===== config.mk =====
export PLATFORM = ihp-sg13g2
export DESIGN_NAME = approx_err_monitor
export DESIGN_NICKNAME = d
export VERILOG_FILES = /design/src/rtl/approx_err_monitor.sv
export SDC_FILE = /design/constraint.sdc
export NUM_CORES = 1
export LEC_CHECK = 0
export ABC_AREA = 1
export BUFFER_PORTS_ARGS = -buffer_cell sg13g2_buf_2
export CORE_UTILIZATION = 45
export CTS_CLUSTER_DIAMETER = 30
export DETAILED_ROUTE_END_ITERATION = 7
export GPL_TIMING_DRIVEN = 0
export PLACE_DENSITY = 0.71
export SLEW_MARGIN = 20
export SYNTH_ARGS = -nofsm -noshare
export SYNTH_HDL_FRONTEND = slang
export SYNTH_SLANG_ARGS = --single-unit

===== constraint.sdc =====
create_clock -name clk -period 5.8 [get_ports clk]
set_clock_uncertainty 0.2 [all_clocks]
set_input_delay 0 -clock clk [delete_from_list [all_inputs] [get_ports clk]]
set_output_delay 0 -clock clk [all_outputs]
set_load 0.01 [all_outputs]

===== src/rtl/approx_err_monitor.sv =====
// Error-metric collector for approximate adders: accumulates count, error count,
// signed/absolute/squared error sums and max |error| over a programmed run of N pairs.
module approx_err_monitor #(
  parameter int SUM_W = 9,
  parameter int CNT_W = 17
) (
  input  logic                     clk,
  input  logic                     rst_n,
  input  logic                     start,
  input  logic [CNT_W-1:0]         num_samples,
  input  logic                     in_valid,
  output logic                     in_ready,
  input  logic [SUM_W-1:0]         approx_sum,
  input  logic [SUM_W-1:0]         exact_sum,
  output logic                     busy,
  output logic                     done,
  output logic [CNT_W-1:0]         sample_cnt,
  output logic [CNT_W-1:0]         err_cnt,
  output logic [SUM_W+CNT_W:0]     err_sum,
  output logic [SUM_W+CNT_W-1:0]   abs_err_sum,
  output logic [2*SUM_W+CNT_W-1:0] sq_err_sum,
  output logic [SUM_W-1:0]         max_abs_err
);

  localparam int ES_W  = SUM_W + CNT_W + 1;
  localparam int AS_W  = SUM_W + CNT_W;
  localparam int SQ_W  = 2*SUM_W + CNT_W;
  localparam int SQT_W = 2*SUM_W;

  typedef enum logic [1:0] {IDLE, RUN, DRAIN, DONE} state_t;

  state_t                  state_reg;
  logic [CNT_W-1:0]        n_lat_reg;
  logic [CNT_W-1:0]        acc_cnt_reg;
  logic                    s1_valid_reg;
  logic signed [SUM_W:0]   s1_err_reg;
  logic [SUM_W-1:0]        s1_abs_reg;

  logic                    accept;
  logic                    start_ok;
  logic signed [SUM_W:0]   diff;
  logic [SUM_W-1:0]        diff_abs;
  logic [SQT_W-1:0]        sq_term;

  assign in_ready = (state_reg == RUN) && (acc_cnt_reg < n_lat_reg);
  assign accept   = in_valid & in_ready;
  assign start_ok = (state_reg == IDLE) & start;

  assign diff     = $signed({1'b0, approx_sum}) - $signed({1'b0, exact_sum});
  assign diff_abs = (approx_sum >= exact_sum) ? (approx_sum - exact_sum)
                                              : (exact_sum - approx_sum);
  assign sq_term  = SQT_W'(s1_abs_reg) * SQT_W'(s1_abs_reg);

  always_ff @(posedge clk or negedge rst_n) begin
    if (!rst_n) begin
      state_reg   <= IDLE;
      n_lat_reg   <= '0;
      acc_cnt_reg <= '0;
      busy        <= 1'b0;
      done        <= 1'b0;
    end else begin
      case (state_reg)
        IDLE: begin
          if (start) begin
            n_lat_reg   <= num_samples;
            acc_cnt_reg <= '0;
            busy        <= 1'b1;
            state_reg   <= (num_samples == '0) ? DRAIN : RUN;
          end
        end
        RUN: begin
          if (accept) begin
            acc_cnt_reg <= acc_cnt_reg + CNT_W'(1);
            if (acc_cnt_reg == n_lat_reg - CNT_W'(1))
              state_reg <= DRAIN;
          end
        end
        DRAIN: begin
          // Wait for the last stage-1 sample to land in the accumulators.
          if (!s1_valid_reg) begin
            busy      <= 1'b0;
            done      <= 1'b1;
            state_reg <= DONE;
          end
        end
        DONE: begin
          done      <= 1'b0;
          state_reg <= IDLE;
        end
        default: state_reg <= IDLE;
      endcase
    end
  end

  always_ff @(posedge clk or negedge rst_n) begin
    if (!rst_n) begin
      s1_valid_reg <= 1'b0;
      s1_err_reg   <= '0;
      s1_abs_reg   <= '0;
      sample_cnt   <= '0;
      err_cnt      <= '0;
      err_sum      <= '0;
      abs_err_sum  <= '0;
      sq_err_sum   <= '0;
      max_abs_err  <= '0;
    end else begin
      s1_valid_reg <= accept;
      if (accept) begin
        s1_err_reg <= diff;
        s1_abs_reg <= diff_abs;
      end
      if (start_ok) begin
        sample_cnt  <= '0;
        err_cnt     <= '0;
        err_sum     <= '0;
        abs_err_sum <= '0;
        sq_err_sum  <= '0;
        max_abs_err <= '0;
      end else if (s1_valid_reg) begin
        sample_cnt  <= sample_cnt + CNT_W'(1);
        err_cnt     <= err_cnt + CNT_W'(s1_err_reg != '0);
        err_sum     <= err_sum + ES_W'(s1_err_reg);
        abs_err_sum <= abs_err_sum + AS_W'(s1_abs_reg);
        sq_err_sum  <= sq_err_sum + SQ_W'(sq_term);
        if (s1_abs_reg > max_abs_err)
          max_abs_err <= s1_abs_reg;
      end
    end
  end

endmodule

# Word level (Yosys, flattened, before mapping)
# Index checks and enable logic that the tools add are counted.
[word_totals]
regBits = 189
inputBits = 39
output_inout_bits = 134
wordCells = 81
[op_classes]
addsub = 10
mul = 1
order_cmp = 3
eq_ne = 8
muxes = 28
bitwise = 2
n_reduce_logical = 15
[ops]
columns = ["cell", "count"]
rows = [
  ["$mux W17", 6],
  ["$mux W35", 2],
  ["$mux W27", 2],
  ["$mux W26", 2],
  ["$mux W9", 4],
  ["$add A35 B18 Y35", 1],
  ["$add A17 B1 Y17 const B", 2],
  ["$pmux W17 S2", 1],
  ["$add A27 B27 Y27", 1],
  ["$add A26 B9 Y26", 1],
  ["$mul A9 B9 Y18", 1],
  ["$sub A9 B9 Y9", 2],
  ["$add A17 B1 Y17", 1],
  ["$eq A17 B17 Y1", 1],
  ["$logic_not A17 Y1", 1],
  ["$lt A17 B17 Y1", 1],
  ["$sub A17 B1 Y17 const B", 1],
  ["$mux W2", 5],
  ["$reduce_bool A10 Y1", 1],
  ["$reduce_bool A2 Y1", 5],
  ["$sub A9 B9 Y10", 1],
  ["$ge A9 B9 Y1", 1],
  ["$gt A9 B9 Y1", 1],
  ["$pmux W2 S4", 1],
  ["12 further kinds", 22],
]

# Logic depth before layout (Yosys ltp)
# Gate-level depths: netlist of run 1.
[logic_depth]
ltp_word = 5
mapped_depth = 38
ltp_nobuf = 34

# Worst setup path before layout of run 1
# Ideal clock, no wire load.
[synth_timing]
kind = "reg-to-reg"
from = "reg s1_abs_reg[7]"
to = "reg sq_err_sum[23]"
setup_time_ns = 0.118
arrival_ns = 2.482
required_time_ns = 5.482
slack_ns = 3.000
stages_incl_launch_ff = 33
path_buffers = 4
period_less_slack_ns = 2.800
cell_sequence = "dfrbpq_1 > buf_16 > nand2_2 > buf_8 > nor2_2 > nor2_2 > nor2_2 > inv_2 > nand3_1 > nand3_1 > nand2_1 > nand2_1 > a21oi_2 > nand2_2 > a21oi_2 > xnor2_1 > xor2_1 > xnor2_1 > nor2_2 > nor2b_1 > nor2b_2 > nand2_2 > nand2_2 > nand2_2 > nand2_2 > nand2_2 > buf_8 > nand3_1 > buf_4 > nor2b_2 > nand2_2 > nand2_2 > nor2_1"
[synth_via]
elab_chain_cells = 4
[synth_rtl]
columns = ["element", "line_no", "source"]
rows = [
  ["start, declared", "37", "logic [SUM_W-1:0] s1_abs_reg;"],
  ["start signal, assigned", "110", "s1_abs_reg <= diff_abs;"],
  ["$mul A9 B9 Y18", "52", "assign sq_term = SQT_W'(s1_abs_reg) * SQT_W'(s1_abs_reg);"],
  ["$add A35 B18 Y35", "124", "sq_err_sum <= sq_err_sum + SQ_W'(sq_term);"],
  ["$mux W35", "119", "end else if (s1_valid_reg) begin"],
  ["$mux W35", "112", "if (start_ok) begin"],
  ["end signal, assigned", "124", ""],
  ["end, declared", "21", "output logic [2*SUM_W+CNT_W-1:0] sq_err_sum,"],
]
# Every way passes these cells. The select of a mux whose other input is x is not followed.
# A chain may end at the register's enable or synchronous reset.

==> results.txt, run 1 <==
largest stage delay on the critical path: 0.24 ns
RSZ-0062 raised after global routing: false
Critical Path Start: s1_err_reg[0]
fin. max-slew vios: 0
clock root cell: buf_8
Hold Crit Class: in -> async
Netlist cell types: 38
Core ar.: 52500 um^2
Main synth FF type: dfrbpq_1
Post-DRT Antenna Nets: 0
Crit Path Class: reg -> reg
pins over their fanout limit: 1
DR vias: 13600
Syn. warnings: 1
Largest register FFs: 35
Rows: 60
Die Span X: 267 um
gr ovfl total: 0
Biggest register: sq_err_sum
worst slew pin tran: 0.399 ns
initial DRC count: 789
CTS tree: done
syn nets: 1953
Top Ports: 173
FF-to-FF setup slack: 2.08 ns
first-pass GRT wire length: 91.1 mm
Regs by FF count: sq_err_sum (35), err_sum (27), abs_err_sum (26)
Fin Setup TNS: 0 ns
flops & latches, synth: 188
layout cell share with drive strength beyond 1: 14.5%
Worst slew margin: 84.1%
Simple-Gate Fraction of Synth Area: 30.7%
pre-CTS worst setup slack: 2.12 ns
Antenna diodes: 0
initial antenna violation count: 0
I/O Buffers: 172
reg2reg end: sq_err_sum[26]
global-route usage over all layers: 10.7%
vias in the first global route: 13400
Largest delay share family, worst path: simple AND/OR/NAND/NOR gates
outcome: finished with violations
Syn-to-layout area delta: 20.7%
Worst setup endpoint: sq_err_sum[26]
nature of the critical path endpoint: flop
critical path arrival: 3.77 ns
period utilisation layout: 64.1%
mapped cell area: 24200 um^2
worst path bufs/invs: 8
Num CTS Buffers: 49
clock latency on the worst-skew pair: 0.38 ns
total power: 7420 uW
CTS clk-pin slew, worst paths: 0.03 ns
DP HPWL: 45.8 mm
final setup fails: 0
Post-Route WL: 58.7 mm
final net count: 2341
final setup margin: 2.08 ns
mux cell area share after synthesis: 0.0750%
Max Buffers Root-to-Sink: 3
largest family of logic cells by synthesized area: simple AND/OR/NAND/NOR gates
R2R Path Start: s1_err_reg[0]
post-CTS resize count: 0
Syn Area/Cell: 12.6 um^2
Tapcells: 0
largest net degree at the start of global routing: 17
worst-path maximum fanout: 8
PwrDens: 254 nW/um^2
Die ar.: 71200 um^2
failing checks: fanout limit
H-tree levels: 5
XOR/XNOR share of the synthesized area: 6.60%
complex-gate fraction of the synthesized area: 13.8%
die height: 267 um
total of max-cap violations: 0
Max Freq: 0.269 GHz
WP data required: 5.86 ns
initial core utilization: 46.1%
CP dominant cell by count: nand2_2
# DRC: 0
static leakage: 1.64 uW
Final Hold Fails: 0
Levels on crit path: 32
Max stage delay cell, worst path: buf_1
CP startpoint kind: flop
fin crit period: 3.72 ns
DR pass1 iterations: 5
WL/cell: 25.5 um
routability congestion estimate: 0.530
drt via density: 5.92
Seq/Total Area, Yosys: 38.1%
TritonCTS Sinks: 188
worst reg-to-reg path cell count: 32
cell count after synthesis: 1914
VDD IR max: 12.2 mV
## Yosys cell counts, types with 12 or more instances
library cell | count | area [um^2]
a21o_1 | 12 | 152
a21oi_1 | 114 | 1030
a21oi_2 | 12 | 174
a22oi_1 | 18 | 195
and2_1 | 13 | 118
buf_1 | 73 | 530
buf_8 | 14 | 330
dfrbpq_1 | 188 | 9210
inv_1 | 263 | 1430
nand2_1 | 329 | 2390
nand2_2 | 42 | 457
nand2b_1 | 39 | 354
nand3_1 | 94 | 853
nand4_1 | 20 | 218
nor2_1 | 216 | 1570
nor2_2 | 13 | 142
nor2b_1 | 29 | 263
nor3_1 | 56 | 508
o21ai_1 | 190 | 1720
xnor2_1 | 74 | 1070
xor2_1 | 36 | 523
## worst reg2reg max path: cells and delay by family (launching register included)
| family | cells | stage delay, ns |
|---|---|---|
| simple gates | 18 | 1.54 |
| buf+inv | 8 | 0.92 |
| xor+xnor | 4 | 0.53 |
| compound gates | 2 | 0.21 |
| flops | 1 | 0.19 |
## metal layers
layer	global-route usage (%)	vias up	routed length [um]
Metal1	-	7012	-
Metal2	27.5	6258	31700
Metal3	16.5	354	25100
Metal4	0.0360	6	1890
Metal5	0	-	43
## through the flow
step                      instance area [um^2]  instances  hold WS [ns]  utilization, %
after floorplan                          24200       1914        -0.103               -
after global placement                   25800       2086       -0.0120            49.1
after detailed placement                 26400       2170       -0.0101            50.2
after CTS                                29200       2304        0.0250            55.7
after global routing                     29200       2304        0.0698            55.7
final                                    29200       2304        0.0635            55.7
## where the power goes
part | internal, uW | switching (uW)
Combinational | 1480 | 2280
Clock | 821 | 432
Sequential | 2240 | 164
## cell families after synthesis
group	after synthesis
AND/OR/NAND/NOR	894
multiplexers	1
buffers and inverters	371
AO/OA/AOI/OAI	350
flip-flops	188
XOR/XNOR	110
## cell type report
cell class | count | area [um^2]
clock buffer | 49 | 1500
multi-input combinational | 1355 | 12400
timing repair buffer | 337 | 3490
fill | 2937 | 23300
inverter | 273 | 1530
sequential | 188 | 9210
buffer | 98 | 1090
clock inverter | 4 | 21.8
## repair_timing
action,in CTS,in global routing
hold buffers,81,0
endpoints found under the hold margin,49,0
setup buffers,0,0
## worst min-delay path by stage
stage                          startpoint             end  slack [ns]
after floorplan                     rst_n  abs_err_sum[0]       -0.10
after global placement    num_samples[15]   n_lat_reg[15]       -0.01
after global routing                start    state_reg[1]        0.07
after CTS                   approx_sum[7]   s1_abs_reg[7]        0.03
after detailed placement  num_samples[13]   n_lat_reg[13]       -0.01
final                               rst_n  acc_cnt_reg[9]        0.06
## cell usage in the layout, fill, tap and decap left out, drive strengths merged, types with 4 or more instances in the layout
cell and n:
nand3b 9, a21oi 126, a221oi 4, dfrbpq 188, and2 13, or2 4, nand2b 43, nand4 20
nand2 371, nor2b 32, a21o 12, nor3 60, nand3 94, buf 403, inv 277, and3 7
xnor2 74, a22oi 18, o21ai 190, dlygate4sd3 81, xor2 36, nor4 10, nor2 229
(Power assumes the default switching activity.)
==> run 2, diff against run 1 <==
clock period = 3.5 ns   (was 5.8 ns; I/O delays follow)
==> run 2 against run 1 <==
The run still ends with fanout limit unresolved. Combinational power up 76%. Final cell count rose by 1.5%. Worst hold slack worse by 0.021 ns. Wire length is 0.94% higher. Cell area increased by 1.6%. Fmax up 13%. Total power grew 71%. Die area stayed put. Clock power up 66%. Largest power group unchanged. Highest routed layer unchanged.
==> results.txt, run 2 (synthesis gave the netlist of run 1 again) <==
Die Span X: 267 um (unchanged)
Max stage delay cell, worst path: dfrbpq_1
# DRC: 0 (unchanged)
final instance area: 29700 um^2 (+1.6%)
I/O Buffers: 172 (unchanged)
Biggest register: sq_err_sum
DR vias: 13800 (+0.97%)
Antenna diodes: 0 (unchanged)
fin. max-slew vios: 0 (unchanged)
largest stage delay on the critical path: 0.19 ns (-0.05 ns)
most frequent cells in the layout: nand2_1, inv_1, nor2_1, o21ai_1, dfrbpq_1
leading cell type in the layout, fill and taps excluded: nand2_1
failing checks: fanout limit
Metal3 WL post-DR: 25.2 mm (+0.22%)
Rows: 60 (unchanged)
pins over their fanout limit: 1 (unchanged)
Crit Path Class: reg -> reg
clock root cell: buf_8
dpl cell area: 26400 um^2 (unchanged)
global-route usage over all layers: 10.7% (about the same)
final setup fails: 0 (unchanged)
nature of the critical path endpoint: flop
WL/cell: 25.4 um (-0.53%)
critical path arrival: 3.34 ns (-0.43 ns)
TritonCTS Sinks: 188 (unchanged)
Max Freq: 0.304 GHz (+13%)
CP dominant cell by count: nand2_2
final net count: 2375 (+1.5%)
routability congestion estimate: 0.530 (unchanged)
Fill cells: 2927 (-0.34%)
first-pass GRT wire length: 91.2 mm (about the same)
WP data required: 3.55 ns (-2.31 ns)
H-tree levels: 5 (unchanged)
initial DRC count: 839 (+6.3%)
CP startpoint kind: flop
VDD IR max: 18.3 mV (+50%)
PwrDens: 428 nW/um^2 (+69%)
static leakage: 1.61 uW (-1.4%)
Hold Crit Class: in -> async
clock latency on the worst-skew pair: 0.38 ns (about the same)
Top Ports: 173 (unchanged)
DP HPWL: 45.8 mm (unchanged)
Num CTS Buffers: 49 (unchanged)
Max Buffers Root-to-Sink: 3 (unchanged)
outcome: finished with violations
total of max-cap violations: 0 (unchanged)
Syn-to-layout area delta: 22.6%
Metal2 wire length: 31.8 mm (+0.35%)
Largest register FFs: 35 (unchanged)
die height: 267 um (unchanged)
fin crit period: 3.29 ns (-0.425 ns)
period utilisation layout: 94.0% (+30 points)
drt via density: 5.89 (-0.50%)
Worst slew margin: 83.9% (-0.17 points)
Die ar.: 71200 um^2 (unchanged)
Post-DRT Antenna Nets: 0 (unchanged)
Metal4 WL: 2.26 mm (+19%)
vias in the first global route: 13400 (+0.030%)
Regs by FF count: sq_err_sum (35), err_sum (27), abs_err_sum (26)
CTS clk-pin slew, worst paths: 0.03 ns (about the same)
initial core utilization: 46.1% (unchanged)
initial antenna violation count: 0 (unchanged)
CTS tree: done
Tapcells: 0 (unchanged)
Core ar.: 52500 um^2 (unchanged)
DR pass1 iterations: 4 (-1)
Post-Route WL: 59.3 mm (+0.94%)
worst slew pin tran: 0.403 ns (+0.00429 ns)
worst-path maximum fanout: 8 (unchanged)
gr ovfl total: 0 (unchanged)
Final Hold Fails: 0 (unchanged)
Util after Layout: 56.5% (+0.86 points)
FF-to-FF setup slack: 0.21 ns (-1.87 ns)
layout cell share with drive strength beyond 1: 16.0% (+1.4 points)
largest net degree at the start of global routing: 17 (unchanged)
[run 2: worst max-delay path, delay by kind of cell (launching register included)]
kind,cells,cell delay [ns]
flip-flops,1,0.19
AO/OA/AOI/OAI,3,0.26
AND/OR/NAND/NOR,17,1.25
XOR/XNOR,4,0.59
buffers and inverters,9,0.66
[run 2: worst paths after layout]
check	endpoint	start	depth (start not counted)
setup reg to reg	sq_err_sum[24]	s1_err_reg[0]	33
hold / removal	s1_err_reg[8]	rst_n	3
min in group clk	s1_abs_reg[6]	approx_sum[6]	8
hold reg to reg	done	done	2
max in group asynchronous	err_cnt[15]	rst_n	7
setup / recovery	sq_err_sum[24]	s1_err_reg[0]	33
[run 2: metrics by stage]
step                      hold slack [ns]  power [uW]  TNS, ns  worst slack, ns  instances
after floorplan                    -0.103        8470        0            0.700       1914
after global placement            -0.0120        9750        0            0.406       2086
after detailed placement          -0.0101       10100    -1.29           -0.175       2170
after CTS                          0.0249       12300        0           0.0473       2306
after global routing               0.0671       13600   -0.177          -0.0460       2338
final                              0.0422       12700        0            0.210       2338
[run 2: power breakdown]
| part | internal (uW) | switching [uW] | total, uW |
|---|---|---|---|
| Sequential | 3710 | 272 | 3980 |
| Clock | 1360 | 717 | 2080 |
| Combinational | 2700 | 3930 | 6630 |
| Total | 7760 | 4920 | 12700 |
[run 2: final cells by class]
class | count | area, um^2 | area share [%]
plain buffers | 96 | 1030 | 3.46
flip-flops and latches | 188 | 9210 | 31.1
repair buffers | 373 | 3900 | 13.2
clock inverters | 4 | 21.8 | 0.0734
inverters | 273 | 1540 | 5.18
multi-input cells | 1355 | 12500 | 42.0
clock buffers | 49 | 1500 | 5.07
[run 2: what timing repair did]
item                                   CTS  global route
resized for setup                       13            43
setup buffers                            2            35
endpoints found under the hold margin   49             0
hold buffers                            81             0
setup endpoints to repair               15            18
pin swaps                                1            43
[run 2: layer usage]
layer / vias up / GRT usage [%] / part of all wire (%)
Metal1: 7087 / - / -
Metal2: 6272 / 27.5 / 54
Metal3: 396 / 16.5 / 42
Metal4: 7 / 0.0360 / 3.8
Metal5: - / 0 / 0.10
==> run 3, diff against run 2 <==
BUFFER_PORTS_ARGS = -buffer_cell sg13g2_buf_4   (was -buffer_cell sg13g2_buf_2)
CELL_PAD_IN_SITES_DETAIL_PLACEMENT = 1   (was not set)
CELL_PAD_IN_SITES_GLOBAL_PLACEMENT = 1   (was not set)
PLACE_DENSITY = 0.88   (was 0.71)
==> run 3 against run 2 <==
The run still ends with fanout limit unresolved. Count of clock-buffer cells in the layout unchanged. Global-route usage increased by 1.7 points. Utilization increased by 2.1 points. Cell area increased by 3.8%. Register-to-register slack got worse by 0.19 ns. Non-clock buffer count increased by 14. Sequential power increased by 1%. Critical path depth decreased by 4. Largest cell class unchanged. Highest routed layer unchanged.
==> results.txt, run 3 (synthesis gave the netlist of run 1 again) <==
Largest delay share family, worst path: simple AND/OR/NAND/NOR gates
Largest register FFs: 35 (unchanged)
Worst slew margin: 83.1% (-0.81 points)
Antenna diodes: 0 (unchanged)
DR vias: 14400 (+4.4%)
failing checks: fanout limit
die height: 267 um (unchanged)
leading cell type in the layout, fill and taps excluded: nand2_1
Hold Crit Class: in -> async
Top Ports: 173 (unchanged)
RSZ-0062 raised after global routing: true
critical path arrival: 3.52 ns (+0.18 ns)
Max stage delay cell, worst path: dfrbpq_2
PwrDens: 434 nW/um^2 (+1.5%)
fin. max-slew vios: 0 (unchanged)
Fin Setup TNS: 0 ns (unchanged)
largest stage delay on the critical path: 0.23 ns (+0.04 ns)
Num CTS Buffers: 49 (unchanged)
total of max-cap violations: 0 (unchanged)
layout cell share with drive strength beyond 1: 16.7% (+0.76 points)
CTS tree: done
period utilisation layout: 99.3% (+5.3 points)
# DRC: 0 (unchanged)
Util after Layout: 58.7% (+2.1 points)
first-pass GRT wire length: 105 mm (+15%)
final setup fails: 0 (unchanged)
final instance area: 30800 um^2 (+3.8%)
final net count: 2389 (+0.59%)
WL/cell: 30.0 um (+18%)
Regs by FF count: sq_err_sum (35), err_sum (27), abs_err_sum (26)
DP HPWL: 51.9 mm (+13%)
CTS clk-pin slew, worst paths: 0.03 ns (about the same)
VDD IR max: 46.2 mV (+150%)
vias in the first global route: 14400 (+7.6%)
Post-Route WL: 70.6 mm (+19%)
Rows: 60 (unchanged)
most frequent cells in the layout: nand2_1, inv_1, nor2_1, buf_1, o21ai_1
TritonCTS Sinks: 188 (unchanged)
Crit Path Class: reg -> reg
Biggest register: sq_err_sum
initial antenna violation count: 0 (unchanged)
static leakage: 1.30 uW (-19%)
I/O Buffers: 172 (unchanged)
Die ar.: 71200 um^2 (unchanged)
worst-path maximum fanout: 7 (-1)
routability congestion estimate: 0.541 (+2.2%)
Max Buffers Root-to-Sink: 3 (unchanged)
worst path bufs/invs: 7 (-2)
gr ovfl total: 0 (unchanged)
pins over their fanout limit: 1 (unchanged)
Die Span X: 267 um (unchanged)
drt via density: 6.11 (+3.8%)
CP startpoint kind: flop
WP data required: 3.55 ns (about the same)
worst slew pin tran: 0.424 ns (+0.0204 ns)
H-tree levels: 5 (unchanged)
nature of the critical path endpoint: flop
fin crit period: 3.48 ns (+0.186 ns)
Post-DRT Antenna Nets: 0 (unchanged)
Max Freq: 0.288 GHz (-5.3%)
DR pass1 iterations: 5 (+1)
clock latency on the worst-skew pair: 0.39 ns (about the same)
dpl cell area: 27300 um^2 (+3.5%)
initial core utilization: 46.1% (unchanged)
global-route usage over all layers: 12.4% (+1.7 points)
initial DRC count: 807 (-3.8%)
Syn-to-layout area delta: 27.3%
CP dominant cell by count: nand2_2
Core ar.: 52500 um^2 (unchanged)
clock root cell: buf_8
outcome: finished with violations
Final Hold Fails: 0 (unchanged)
largest net degree at the start of global routing: 17 (unchanged)
Tapcells: 0 (unchanged)
run 3: power by group:
group	switching, uW	internal, uW
clock network	735	1360
logic	4300	2950
registers	320	3710
run 3: repair_timing:
item | in CTS | in global routing
setup buffers | 12 | 49
endpoints found under the hold margin | 47 | 0
gates resized for setup | 16 | 66
pin swaps | 7 | 53
hold buffers | 77 | 0
setup endpoints to repair | 16 | 23
cloned | 0 | 0
run 3: cell type report:
cell class,instances,area [um^2]
buffer,93,954
clock buffer,49,1500
clock inverter,4,21.8
fill,3774,21700
inverter,273,1540
multi-input combinational,1355,12500
sequential,188,9220
timing repair buffer,390,5020
run 3: per-stage QoR:
stage                     instances  setup WS [ns]  hold WS, ns  total power [uW]
after floorplan                1914          0.700       -0.103              8470
after global placement         2086          0.387     -0.00858              9910
after detailed placement       2167         -0.336     -0.00816             10400
after CTS                      2309        0.00311       0.0190             12700
after global routing           2352         -0.257       0.0479             14200
final                          2352         0.0239       0.0338             13400
run 3: worst paths after layout:
| path | start | end | slack, ns | cells past startpoint |
|---|---|---|---|---|
| hold reg to reg | done | done | 0.10 | 2 |
| min in group clk | approx_sum[7] | s1_err_reg[7] | 0.03 | 8 |
| max in group asynchronous | rst_n | acc_cnt_reg[7] | 2.18 | 6 |
| setup / recovery | s1_abs_reg[7] | sq_err_sum[29] | 0.02 | 29 |
| setup reg to reg | s1_abs_reg[7] | sq_err_sum[29] | 0.02 | 29 |
| hold / removal | rst_n | sq_err_sum[21] | 0.03 | 3 |
run 3: metal layers:
metal   up-vias  wire (um)  global-route usage, %
Metal3      441      28000                   17.8
Metal5        -         48                      0
Metal4        6       3420                  0.480
Metal2     6805      39200                   33.1
Metal1     7112          -                      -
run 3: worst reg2reg max path, delay by kind of cell, from the launching register on:
kind                      cells  stage delay [ns]
AOI/OAI and AO/OA             3             0.41
xor gates and xnor gates      3             0.53
buffers and inverters         7             0.64
DFF                           1             0.23
and+or+nand+nor              16             1.31
